`config.mk`:
```
export PLATFORM = asap7
export DESIGN_NAME = audio_mode_sequencer
export DESIGN_NICKNAME = d
export VERILOG_FILES = /design/src/rtl/audio_mode_sequencer.sv
export SDC_FILE = /design/constraint.sdc
export NUM_CORES = 1
export LEC_CHECK = 0
export ABC_AREA = 0
export ABC_CLOCK_PERIOD_IN_PS = 723
export BUFFER_PORTS_ARGS = -buffer_cell BUFx3_ASAP7_75t_R
export CAP_MARGIN = 0
export CORE_MARGIN = 3
export CORE_UTILIZATION = 40
export CORNER = BC
export DETAILED_ROUTE_END_ITERATION = 16
export GPL_ROUTABILITY_DRIVEN = 0
export PLACE_DENSITY_LB_ADDON = 0.05
export RECOVER_POWER = 25
export SKIP_LAST_GASP = 1
export SLEW_MARGIN = 5
export SYNTH_ARGS = -nofsm -noshare
export SYNTH_HDL_FRONTEND = slang
export SYNTH_SLANG_ARGS = --single-unit
```
`constraint.sdc`:
```
# times in ps, capacitances in fF
create_clock -name clk -period 723 [get_ports clk]
set_clock_uncertainty 5 [all_clocks]
set_input_delay 0 -clock clk [delete_from_list [all_inputs] [get_ports clk]]
set_output_delay 0 -clock clk [all_outputs]
set_load 1 [all_outputs]
```
`src/rtl/audio_mode_sequencer.sv`:
```
// Front-end controller for audio_preprocessor: feeds samples in, applies output gain,
// and sequences click-free filter-mode changes (fade out, switch, flush, fade in).
module audio_mode_sequencer #(
    parameter int PP_LAT        = 1,
    parameter int RAMP_STEP     = 16,
    parameter int FLUSH_SAMPLES = 8,
    parameter int DEFAULT_MODE  = 0
) (
    input  logic        clk,
    input  logic        rst,
    input  logic        s_valid,
    input  logic [15:0] s_data,
    input  logic [1:0]  mode_req,
    input  logic        mode_req_valid,
    output logic        mode_req_ready,
    output logic [1:0]  pp_filter_sel,
    output logic [15:0] pp_audio_in,
    input  logic [15:0] pp_audio_out,
    output logic        m_valid,
    output logic [15:0] m_data,
    output logic [1:0]  cur_mode,
    output logic        busy
);

    typedef enum logic [1:0] {
        RUN_S      = 2'd0,
        FADE_OUT_S = 2'd1,
        FLUSH_S    = 2'd2,
        FADE_IN_S  = 2'd3
    } state_t;

    localparam int FW = (FLUSH_SAMPLES < 2) ? 1 : $clog2(FLUSH_SAMPLES + 1);
    localparam logic [9:0]    STEP_C  = 10'(RAMP_STEP);
    localparam logic [FW-1:0] FLUSH_C = FW'(FLUSH_SAMPLES);
    localparam logic [1:0]    DEF_C   = 2'(DEFAULT_MODE);

    state_t            state_r;
    state_t            state_nxt_s;
    logic [8:0]        gain_r;
    logic [8:0]        gain_nxt_s;
    logic [1:0]        pending_r;
    logic [1:0]        pending_nxt_s;
    logic [1:0]        sel_r;
    logic [1:0]        sel_nxt_s;
    logic [FW-1:0]     flush_r;
    logic [FW-1:0]     flush_nxt_s;
    logic [PP_LAT-1:0] valid_pipe_r;
    logic [15:0]       pp_in_r;
    logic              m_valid_r;
    logic [15:0]       m_data_r;
    logic              sample_s;
    logic [9:0]        gain_ext_s;
    logic [9:0]        gain_sum_s;
    logic signed [25:0] prod_s;
    logic [15:0]       m_data_nxt_s;

    // One output sample per tap hit; all ramps advance on this, never on raw clocks.
    assign sample_s   = valid_pipe_r[PP_LAT-1];
    assign gain_ext_s = {1'b0, gain_r};
    assign gain_sum_s = gain_ext_s + STEP_C;
    assign prod_s     = $signed(pp_audio_out) * $signed(gain_ext_s);
    assign m_data_nxt_s = 16'(prod_s >>> 8);

    assign mode_req_ready = (state_r == RUN_S);
    assign busy           = (state_r != RUN_S);
    assign pp_filter_sel  = sel_r;
    assign cur_mode       = sel_r;
    assign pp_audio_in    = pp_in_r;
    assign m_valid        = m_valid_r;
    assign m_data         = m_data_r;

    // Next-state and gain/mode/flush-counter update logic.
    always_comb begin
        state_nxt_s   = state_r;
        gain_nxt_s    = gain_r;
        pending_nxt_s = pending_r;
        sel_nxt_s     = sel_r;
        flush_nxt_s   = flush_r;
        case (state_r)
            RUN_S: begin
                gain_nxt_s = 9'd256;
                if (mode_req_valid && (mode_req != sel_r)) begin
                    pending_nxt_s = mode_req;
                    state_nxt_s   = FADE_OUT_S;
                end else begin
                    state_nxt_s = RUN_S;
                end
            end
            FADE_OUT_S: begin
                if (sample_s) begin
                    if (gain_ext_s <= STEP_C) begin
                        // Filter is switched only once the output is fully silent.
                        gain_nxt_s  = 9'd0;
                        state_nxt_s = FLUSH_S;
                        sel_nxt_s   = pending_r;
                        flush_nxt_s = FLUSH_C;
                    end else begin
                        gain_nxt_s = 9'(gain_ext_s - STEP_C);
                    end
                end else begin
                    gain_nxt_s = gain_r;
                end
            end
            FLUSH_S: begin
                gain_nxt_s = 9'd0;
                if (sample_s) begin
                    if (flush_r <= FW'(1)) begin
                        flush_nxt_s = '0;
                        state_nxt_s = FADE_IN_S;
                    end else begin
                        flush_nxt_s = flush_r - FW'(1);
                    end
                end else begin
                    flush_nxt_s = flush_r;
                end
            end
            FADE_IN_S: begin
                if (sample_s) begin
                    if (gain_sum_s >= 10'd256) begin
                        gain_nxt_s  = 9'd256;
                        state_nxt_s = RUN_S;
                    end else begin
                        gain_nxt_s = 9'(gain_sum_s);
                    end
                end else begin
                    gain_nxt_s = gain_r;
                end
            end
            default: begin
                state_nxt_s = RUN_S;
                gain_nxt_s  = 9'd256;
            end
        endcase
    end

    // Control state registers.
    always_ff @(posedge clk or negedge rst) begin
        if (!rst) begin
            state_r   <= RUN_S;
            gain_r    <= 9'd256;
            pending_r <= 2'd0;
            sel_r     <= DEF_C;
            flush_r   <= '0;
        end else begin
            state_r   <= state_nxt_s;
            gain_r    <= gain_nxt_s;
            pending_r <= pending_nxt_s;
            sel_r     <= sel_nxt_s;
            flush_r   <= flush_nxt_s;
        end
    end

    // Sample datapath: input register, latency-matching valid pipe, gained output.
    always_ff @(posedge clk or negedge rst) begin
        if (!rst) begin
            pp_in_r      <= 16'd0;
            valid_pipe_r <= '0;
            m_valid_r    <= 1'b0;
            m_data_r     <= 16'd0;
        end else begin
            if (s_valid) begin
                pp_in_r <= s_data;
            end else begin
                pp_in_r <= pp_in_r;
            end
            valid_pipe_r[0] <= s_valid;
            for (int i = 1; i < PP_LAT; i++) begin
                valid_pipe_r[i] <= valid_pipe_r[i-1];
            end
            m_valid_r <= sample_s;
            if (sample_s) begin
                m_data_r <= m_data_nxt_s;
            end else begin
                m_data_r <= m_data_r;
            end
        end
    end

endmodule

```
=== Word level (Yosys, flattened, before mapping) ===
Index checks and enable logic that the tools add are counted.

* $mul: 1
* Multiplexer cells: 18
* Magnitude comparators: 3
* Equal/unequal tests: 10
* Add/sub/neg operators: 3
* Reduce and logical (&&, ||, !) cells: 9

{| class="wikitable"
|+ Operator list
! cell !! number
|-
| 9-bit 2-to-1 mux || 4
|-
| 9-bit case mux with 4 select lines || 1
|-
| 16-bit by 10-bit multiplier with 24-bit output || 1
|-
| 4-bit 2-to-1 mux || 4
|-
| 2-bit 2-to-1 mux || 6
|-
| 2-bit != test (second input constant) || 6
|-
| 9-bit by 5-bit adder with 10-bit output (second input constant) || 1
|-
| 10-bit by 9-bit greater-or-equal comparator with 1-bit output (second input constant) || 1
|-
| 9-bit by 5-bit <= comparator with 1-bit output (second input constant) || 1
|-
| 9-bit by 5-bit subtractor with 9-bit output (second input constant) || 1
|-
| 2-bit case mux with 4 select lines || 1
|-
| 4-bit case mux with 2 select lines || 1
|-
| 6-bit AND reduction || 1
|-
| 2-bit equality test (second input constant) || 2
|-
| 4-bit by 1-bit <= comparator with 1-bit output (second input constant) || 1
|-
| 2-bit AND reduction || 2
|-
| 4-bit AND reduction || 1
|-
| 2-bit nonzero test || 2
|-
| 4-bit by 1-bit subtractor with 4-bit output (second input constant) || 1
|-
| 3-bit AND reduction || 1
|-
| 2-bit by 1-bit equality test with 1-bit output (second input constant) || 1
|-
| 2-bit zero test || 1
|-
| 2-bit != test || 1
|-
| 1-bit logical AND || 1
|-
| 1-bit 2-to-1 mux || 1
|}

* Register bits: 53
* Output and inout bits: 39

=== Longest topological paths before layout ===
Gate-level depths: netlist of the first run.

* Word-level depth: 5
* Depth in mapped cells: 21
* Depth with buffers taken out: 19

=== Worst setup path before layout of the first run ===
No wires, ideal clock.

* Path kind: flip-flop to flip-flop
* Start: register gain_r[4]
* End: register m_data_r[15], in the netlist m_data[15]
* Required time: 703.2 ps
* Library setup time: 14.8 ps
* Clock period less this slack: 577.9 ps
* Setup slack: 145.1 ps
* Data arrival time: 558.1 ps
* Cell stages (with the launch flop): 21
* Cell sequence: DFFASRHQNx1 -> INVx2 -> BUFx2 -> AND2x2 -> FAx1 -> INVx1 -> FAx1 -> INVx1 -> FAx1 -> INVx1 -> FAx1 -> FAx1 -> OR3x1 -> AO22x1 -> AO31x2 -> AOI21x1 -> MAJx2 -> AO32x1 -> AND5x1 -> OR4x1 -> OA211x2

* Cells in the longest elaborated chain, start to end: 1

{| class="wikitable"
|+ Ends and longest elaborated chain
! element !! line !! source
|-
| from (decl) || 39 || <nowiki>logic [8:0] gain_r;</nowiki>
|-
| from (signal assigned) || 146 || <nowiki>gain_r <= gain_nxt_s;</nowiki>
|-
| 16-bit by 10-bit multiplier with 24-bit output || 61 || <nowiki>assign prod_s = $signed(pp_audio_out) * $signed(gain_ext_s);</nowiki>
|-
| to (signal assigned) || 172 || <nowiki>m_data_r <= m_data_nxt_s;</nowiki>
|-
| to (signal assigned) || 174 || <nowiki>m_data_r <= m_data_r;</nowiki>
|-
| to (decl) || 50 || <nowiki>logic [15:0] m_data_r;</nowiki>
|}

No other way between the ends.
A chain may end at the register's enable or synchronous reset.

=== Worst setup path in the final report of the first run ===
* Start: register gain_r[6]
* End: register m_data_r[15], in the netlist m_data[15]

The elaborated chain is that of the path after synthesis.

==> parameters.txt, run 1 <==
Parameter                              Value

Die
  Starting density of the core ... 41.3%
  Floorplan row count ... 51
  DIE WIDTH ... 20.2 µm
  CORE AREA ... 194 µm²
  Floorplan die area ... 406 µm²
  Die outline height ... 20.2 µm
  Number of placed I/O pins ... 77

Cells and area
  Filler cell count in the final layout ... 1,059
  Growth of design area from synthesis to finish ... 21.9%
  Total number of nets in the final design ... 957
  Fraction of final layout cells sized beyond drive strength 1 ... 41.7%
  Area taken by multi-input logic gates ... 54.2 µm²
  Number of antenna diodes ... 0
  Flip-flop and latch area ... 18.6 µm²

Clocking
  Deepest clock path buffer count ... 2
  Root cell of the clock tree ... BUFx4
  CTS H-tree lvls ... 2
  Clock transition time at the flip-flop clock pins of the worst setup and hold paths ... 21 ps
  Cts bufs inserted ... 5
  Count of instances resized after the clock tree is built ... 0
  Clock latency on the worst-skew pair ... 44 ps
  CTS sink cnt ... 49
  TritonCTS clock tree ... done

Placement
  Worst setup slack after placement ... 91.0 ps
  Number of buffers inserted by port buffering ... 76
  Half-perimeter wire length after placement ... 1.35 mm

Synth
  Fraction of post-synthesis cell area in the top cell type by area ... 23.2%
  Post-synthesis sequential element count ... 49
  Number of instances in the synthesized netlist ... 654
  Number of unique standard cell types used by synthesis ... 42
  Post-synthesis average cell area ... 0.123 µm²
  Primary FF master, synth ... DFFASRHQNx1
  Top post-synthesis cells by area ... DFFASRHQNx1 23%, FAx1 14%, XNOR2x2 9.8%
  Most used standard cell by instance count after synthesis ... INVx1
  Area leader, netlist ... DFFASRHQNx1
  Synth cell count leaders ... 127 x INVx1, 82 x AND2x2, 56 x FAx1
  Proportion of register bits with asynchronous set or reset after synthesis ... 100%
  Mapped cell area ... 80.2 µm²
  Number of warnings reported in the yosys synthesis log ... 1
  Portion of the post-synthesis area used by sequential elements ... 23.2%

Drt
  Via/cell ratio ... 6.04
  Number of iterations in the first detailed-routing pass ... 4
  Routed Wire Length ... 1.69 mm
  Drt drc ... 0
  Average detailed-routed wire length per instance ... 1.75 µm
  Post-detailed-route count of antenna-violating nets ... 0
  Iteration-0 DRC count of the detailed router ... 131
  Overall via count from detail_route ... 5,830

Worst setup path
  Crit path max fanout ... 15
  Data required time at the worst endpoint ... 750 ps
  Endpoint type of the worst setup path ... flop
  Worst EP arrival ... 661 ps
  Critical path start-end classification ... reg -> reg
  Kind of start point of the critical path ... flop

Global route
  Number of global-route vias before repair ... 5,523
  Global-route wire length before repair ... 2.79 mm
  All-layer global routing usage ... 5.05%
  Congestion Overflow GR ... 0
  Pin count of the biggest net entering global routing ... 49

Outcome
  Result of the run ... finished clean

STA
  Max-slew violation count ... 0
  Setup repair after global routing missed its margin ... no
  Final critical path time including I/O delays and setup ... 633 ps
  Post-route worst hold slack ... 1.27 ps
  Measured slew at the worst slew-check pin ... 177 ps
  Final cycle utilization of the critical path ... 87.6%
  # setup viols final ... 0
  Hold Violations, Final ... 0
  Fin worst setup slack ... 89.8 ps
  Slew HR ... 44.7%
  Total Negative Setup Slacks ... 0 ps
  Maximum clock frequency ... 1580 MHz

Min path
  Path type of the worst min-delay path ... in -> reg

Run
  Number of max-cap violations ... 0
-- metal layers --
metal | GRT usage, % | wire length (µm) | vias to the layer above
M5 | 0.883 | 27 | 0
M3 | 9.42 | 765 | 206
M1 | - | - | 2272
M4 | 1.07 | 109 | 24
M6 | 0 | 0 | 0
M7 | 0 | 0 | -
M2 | 13.1 | 789 | 3328
-- per-stage QoR --
| step | instances | utilization, % | instance area (µm²) |
|---|---|---|---|
| after global placement | 876 | 46.9 | 91.1 |
| after floorplan | 717 | - | 83.0 |
| after detailed placement | 876 | 46.9 | 91.1 |
| final | 966 | 50.4 | 97.8 |
| after global routing | 966 | 50.4 | 97.8 |
| after CTS | 966 | 50.4 | 97.8 |
-- cell type report --
class | count | area share, %
timing repair buffer | 161 | 13.2
multi-input combinational | 453 | 55.4
inverter | 128 | 5.74
clock buffer | 6 | 0.596
sequential | 49 | 19.0
clock inverter | 2 | 0.179
tap | 102 | 3.04
tie | 65 | 2.91
-- cells in the final DEF (no fill, tap or decap), types with 28 or more instances in the layout --
cell         instances
TIEHIx1             56
AND2x2              82
INVx1              127
AO21x1              47
FAx1                56
DFFASRHQNx1         49
AND3x1              28
NOR2x1              33
XNOR2x2             49
NAND2x1             39
BUFx2               85
BUFx3               77
-- registers in the layout, summed over array words and instances, names as in the netlist --
register	count
m_valid	1
sample_s	1
m_data	16
pending_r	2
pp_audio_in	16
cur_mode	2
gain_r	5
state_r	2
flush_r	4
-- logic make-up after synthesis --
| logic type | count (synthesis) | share of synthesized area (%) |
|---|---|---|
| compound gates | 102 | 13.9 |
| xor+xnor | 67 | 13.4 |
| fa+ha+maj | 63 | 15.4 |
| buf+inv | 150 | 9.20 |
| flops | 49 | 23.2 |
| other cells | 2 | 0.109 |
| simple gates | 221 | 24.8 |
-- worst max-delay path, stage by stage (launching register included) --
cell         delay [ps]
DFFASRHQNx1          69
INVx1                45
AND2x2               31
FAx1                 38
INVx1                12
FAx1                 30
INVx1                14
FAx1                 31
INVx1                15
FAx1                 50
FAx1                 82
OR3x1                32
AO22x1               20
AO31x2               19
AOI21x1              12
MAJx2                21
AO32x1               24
AND5x1               34
OR4x1                14
OA211x2              19
-- path summary, 6_finish.rpt --
kind	startpoint	end	slack, ps	cells past startpoint
hold / removal	mode_req_valid	state_r[0]	1	6
max in group asynchronous	rst	gain_r[4]	624	7
hold reg to reg	flush_r[0]	flush_r[0]	38	1
min in group asynchronous	rst	gain_r[8]	14	7
setup / recovery	gain_r[6]	m_data[15]	90	19
setup reg to reg	gain_r[6]	m_data[15]	90	19
-- timing repair --
| item | CTS | global route |
|---|---|---|
| setup buffers | 0 | 0 |
| hold buffers | 82 | 0 |
| endpoints found under the hold margin | 69 | 0 |
Power of run 1 is not shown: default switching activity piles up to over one toggle a cycle in this logic, so the estimate is an artifact.
==> run 2: changes to the inputs <==
--- a/config.mk
+++ b/config.mk
@@ -12,6 +12,7 @@
 export CORE_MARGIN = 3
 export CORE_UTILIZATION = 40
 export CORNER = BC
+export CTS_BUF_LIST = BUFx4_ASAP7_75t_R
 export DETAILED_ROUTE_END_ITERATION = 16
 export GPL_ROUTABILITY_DRIVEN = 0
 export PLACE_DENSITY_LB_ADDON = 0.05
==> parameters.txt, run 2 (synthesized netlist as in run 1, its figures left out) <==
Parameter                              Value

Outcome
  Result of the run ... finished clean

STA
  Final critical path time including I/O delays and setup ... 633 ps
  Maximum clock frequency ... 1580 MHz
  Setup repair after global routing missed its margin ... no
  # setup viols final ... 0
  Total Negative Setup Slacks ... 0 ps
  Hold Violations, Final ... 0
  Slew HR ... 44.8%
  Measured slew at the worst slew-check pin ... 177 ps
  Max-slew violation count ... 0
  Final cycle utilization of the critical path ... 87.6%

Clocking
  Root cell of the clock tree ... BUFx4
  Cts bufs inserted ... 5
  Number of post-CTS setup repair buffers ... 0
  Clock latency on the worst-skew pair ... 44 ps
  Deepest clock path buffer count ... 2
  TritonCTS clock tree ... done
  CTS H-tree lvls ... 2
  CTS sink cnt ... 49
  Clock transition time at the flip-flop clock pins of the worst setup and hold paths ... 21 ps

Drt
  Post-detailed-route count of antenna-violating nets ... 0
  Average detailed-routed wire length per instance ... 1.75 µm
  Number of iterations in the first detailed-routing pass ... 4
  Drt drc ... 0
  Iteration-0 DRC count of the detailed router ... 137
  Via/cell ratio ... 6.02
  Overall via count from detail_route ... 5,819
  Routed Wire Length ... 1.69 mm

Global route
  Pin count of the biggest net entering global routing ... 49
  Congestion Overflow GR ... 0
  All-layer global routing usage ... 5.05%
  Global-route wire length before repair ... 2.79 mm
  Number of global-route vias before repair ... 5,523

Worst setup path
  Endpoint type of the worst setup path ... flop
  Critical path start-end classification ... reg -> reg
  Kind of start point of the critical path ... flop
  Data required time at the worst endpoint ... 751 ps
  Worst EP arrival ... 661 ps
  Crit path max fanout ... 15

Placement
  Half-perimeter wire length after placement ... 1.35 mm
  Number of buffers inserted by port buffering ... 76

Die
  Number of placed I/O pins ... 77
  Floorplan row count ... 51
  DIE WIDTH ... 20.2 µm
  Starting density of the core ... 41.3%
  CORE AREA ... 194 µm²
  Floorplan die area ... 406 µm²
  Die outline height ... 20.2 µm

Cells and area
  Growth of design area from synthesis to finish ... 22.0%
  Number of antenna diodes ... 0
  Leading cell type in the layout, fill and taps excluded ... INVx1
  Commonest non-fill, non-tap cells in the layout ... 127 x INVx1, 84 x BUFx2, 82 x AND2x2
  Fraction of final layout cells sized beyond drive strength 1 ... 41.7%
  Total number of nets in the final design ... 957

Run
  Number of max-cap violations ... 0

Min path
  Path type of the worst min-delay path ... in -> reg
## run 2: changes by cell type in the layout (fill, tap and decap cells not counted)
| cell | change |
|---|---|
| BUFx2 | -1 |
| BUFx4 | +1 |
## run 2: metal layers
metal	routed length, µm	global-route usage, %	up-vias
M1	-	-	2272
M2	790	13.1	3324
M3	766	9.42	200
M7	0	0	-
M5	27	0.883	0
M4	109	1.07	23
M6	0	0	0
## run 2: through the flow
step,utilization (%),instances,worst slack (ps),hold slack (ps),area (µm²)
after floorplan,-,717,145,-30.8,83.0
after global placement,46.9,876,101,8.37,91.1
after detailed placement,46.9,876,91.0,8.51,91.1
after CTS,50.4,966,89.0,0.0449,97.8
after global routing,50.4,966,61.7,1.33,97.8
final,50.4,966,89.9,1.12,97.8
## run 2: worst paths after layout
| path | start | endpoint | slack, ps | cells past startpoint |
|---|---|---|---|---|
| setup / recovery | gain_r[6] | m_data[15] | 90 | 19 |
| hold / removal | mode_req_valid | state_r[0] | 1 | 6 |
| setup reg to reg | gain_r[6] | m_data[15] | 90 | 19 |
| hold reg to reg | flush_r[0] | flush_r[0] | 38 | 1 |
| max in group asynchronous | rst | gain_r[4] | 624 | 7 |
| min in group asynchronous | rst | gain_r[8] | 14 | 7 |
## run 2: repair_timing
item / 4_1_cts / 5_1_grt
setup endpoints to repair: 0 / 0
endpoints found under the hold margin: 69 / 0
gates resized for setup: 0 / 0
hold buffers: 82 / 0
## run 2: worst max-delay path, cell delays in order (launching register included)
cell	delay, ps
DFFASRHQNx1	69
INVx1	45
AND2x2	31
FAx1	38
INVx1	12
FAx1	30
INVx1	14
FAx1	31
INVx1	15
FAx1	50
FAx1	82
OR3x1	32
AO22x1	20
AO31x2	19
AOI21x1	12
MAJx2	21
AO32x1	24
AND5x1	33
OR4x1	13
OA211x2	19
## run 2: final cells by class
class / instances / area [µm²]
Clock buffer: 6 / 0.612
Clock inverter: 2 / 0.175
Fill cell: 1058 / 96.3
Inverter: 128 / 5.61
Multi-Input combinational cell: 453 / 54.2
Sequential cell: 49 / 18.6
Tap cell: 102 / 2.97
Tie cell: 65 / 2.84
Timing Repair Buffer: 161 / 12.9
Power of run 2 is left out for the same reason.
==> run 3: changes to the inputs <==
--- a/config.mk
+++ b/config.mk
@@ -9,6 +9,8 @@
 export ABC_CLOCK_PERIOD_IN_PS = 723
 export BUFFER_PORTS_ARGS = -buffer_cell BUFx3_ASAP7_75t_R
 export CAP_MARGIN = 0
+export CELL_PAD_IN_SITES_DETAIL_PLACEMENT = 0
+export CELL_PAD_IN_SITES_GLOBAL_PLACEMENT = 1
 export CORE_MARGIN = 3
 export CORE_UTILIZATION = 40
 export CORNER = BC
==> parameters.txt, run 3 (synthesized netlist as in run 1, its figures left out) <==
Parameter                              Value

Outcome
  Result of the run ... finished clean

Worst setup path
  Crit path max fanout ... 15
  Endpoint type of the worst setup path ... flop
  Kind of start point of the critical path ... flop
  Worst EP arrival ... 636 ps
  Reg2reg path depth ... 20
  Launch point of the critical path ... gain_r[6]
  Library cell appearing most often on the critical path ... FAx1
  Cells traversed along the worst timing path ... INVx1 > BUFx3 > AND2x2 > FAx1 > INVx1 > FAx1 > INVx1 > FAx1 > INVx1 > FAx1 > FAx1 > OR3x1 > AO22x1 > AO31x2 > AOI21x1 > MAJx2 > AO32x1 > AND5x1 > OR4x1 > OA211x2
  Slowest stage cell, crit path ... FAx1
  Register-to-register setup slack ... 114 ps
  Start of the worst register-to-register path ... gain_r[6]
  CP max stage delay ... 80 ps
  Critical path start-end classification ... reg -> reg
  Critical register-to-register path endpoint ... m_data[15]
  Critical path destination ... m_data[15]
  Data required time at the worst endpoint ... 751 ps

STA
  Max-slew violation count ... 0
  # setup viols final ... 0
  Slew HR ... 42.7%
  Setup repair after global routing missed its margin ... no
  Maximum clock frequency ... 1640 MHz
  Final critical path time including I/O delays and setup ... 609 ps
  Measured slew at the worst slew-check pin ... 183 ps
  Total Negative Setup Slacks ... 0 ps
  Hold Violations, Final ... 0
  Final cycle utilization of the critical path ... 84.2%

Die
  CORE AREA ... 194 µm²
  DIE WIDTH ... 20.2 µm
  Die outline height ... 20.2 µm
  Number of placed I/O pins ... 77
  Starting density of the core ... 41.3%
  Floorplan row count ... 51
  Floorplan die area ... 406 µm²

Drt
  M3 routed WL ... 747 µm
  Via/cell ratio ... 6.07
  Number of iterations in the first detailed-routing pass ... 3
  Routed Wire Length ... 1.68 mm
  Overall via count from detail_route ... 5,865
  Iteration-0 DRC count of the detailed router ... 156
  Average detailed-routed wire length per instance ... 1.74 µm
  Top routing layer used ... M5
  M4 Routed Length ... 120 µm
  M2 wire length ... 782 µm
  Post-detailed-route count of antenna-violating nets ... 0
  Drt drc ... 0

Clocking
  Cts bufs inserted ... 5
  Number of post-CTS setup repair buffers ... 0
  TritonCTS clock tree ... done
  Deepest clock path buffer count ... 2
  CTS H-tree lvls ... 2
  Clock latency on the worst-skew pair ... 44 ps
  Clock transition time at the flip-flop clock pins of the worst setup and hold paths ... 22 ps
  Root cell of the clock tree ... BUFx4
  CTS sink cnt ... 49

Global route
  Pin count of the biggest net entering global routing ... 49
  Global-route wire length before repair ... 2.78 mm
  All-layer global routing usage ... 5.03%
  Number of global-route vias before repair ... 5,522
  Congestion Overflow GR ... 0

Run
  Number of max-cap violations ... 0

Placement
  Number of buffers inserted by port buffering ... 76
  Half-perimeter wire length after placement ... 1.35 mm

Cells and area
  Number of antenna diodes ... 0
  Commonest non-fill, non-tap cells in the layout ... 127 x INVx1, 83 x BUFx2, 82 x AND2x2
  Filler cell count in the final layout ... 1,078
  Total number of nets in the final design ... 957
  Leading cell type in the layout, fill and taps excluded ... INVx1
  Fraction of final layout cells sized beyond drive strength 1 ... 41.7%
  Growth of design area from synthesis to finish ... 21.9%

Min path
  Path type of the worst min-delay path ... in -> reg
## run 3: critical path: cells and delay by family, from the launching register on
family,cells,cell delay [ps]
buf+inv,5,75
fa+ha+maj,6,250
flops,1,69
simple gates,4,99
compound gates,5,94
## run 3: cell type report
type,instances,area (µm²),share of cell area [%]
Timing Repair Buffer,161,12.9,13.2
Inverter,128,5.61,5.74
Tie cell,65,2.84,2.91
Tap cell,102,2.97,3.04
Clock buffer,5,0.510,0.522
Multi-Input combinational cell,453,54.2,55.4
Clock inverter,3,0.219,0.224
Sequential cell,49,18.6,19.0
## run 3: worst min path at each step
stage	endpoint	start	slack (ps)	cells after the start
after floorplan	gain_r[8]	rst	-31	0
after global placement	pp_audio_in[15]	s_data[15]	8	2
after detailed placement	pp_audio_in[7]	s_data[7]	8	2
after CTS	sample_s	s_valid	0.2	3
after global routing	state_r[0]	mode_req_valid	2	6
final	state_r[0]	mode_req_valid	1	6
## run 3: what timing repair did
item                      in CTS  in global routing
hold buffers                  81                  0
hold endpoints to repair      69                  0
resized for setup              0                  0
## run 3: per-layer routing
layer / up-vias / global-route usage (%)
M7: - / 0
M2: 3322 / 13.3
M3: 252 / 9.15
M5: 0 / 0.941
M1: 2269 / -
M4: 22 / 1.05
M6: 0 / 0
## run 3: stage by stage
step	hold WS (ps)	worst slack (ps)	cell area, µm²	instances	utilization [%]
4_1_cts	0.185	112	97.8	966	50.4
3_3_place_gp	8.36	119	91.2	877	47.0
3_5_place_dp	8.43	114	91.2	877	47.0
5_1_grt	1.61	84.6	97.8	966	50.4
6_report	1.40	114	97.8	966	50.4
2_1_floorplan	-30.8	145	83.0	717	-
Power of run 3 is left out for the same reason.
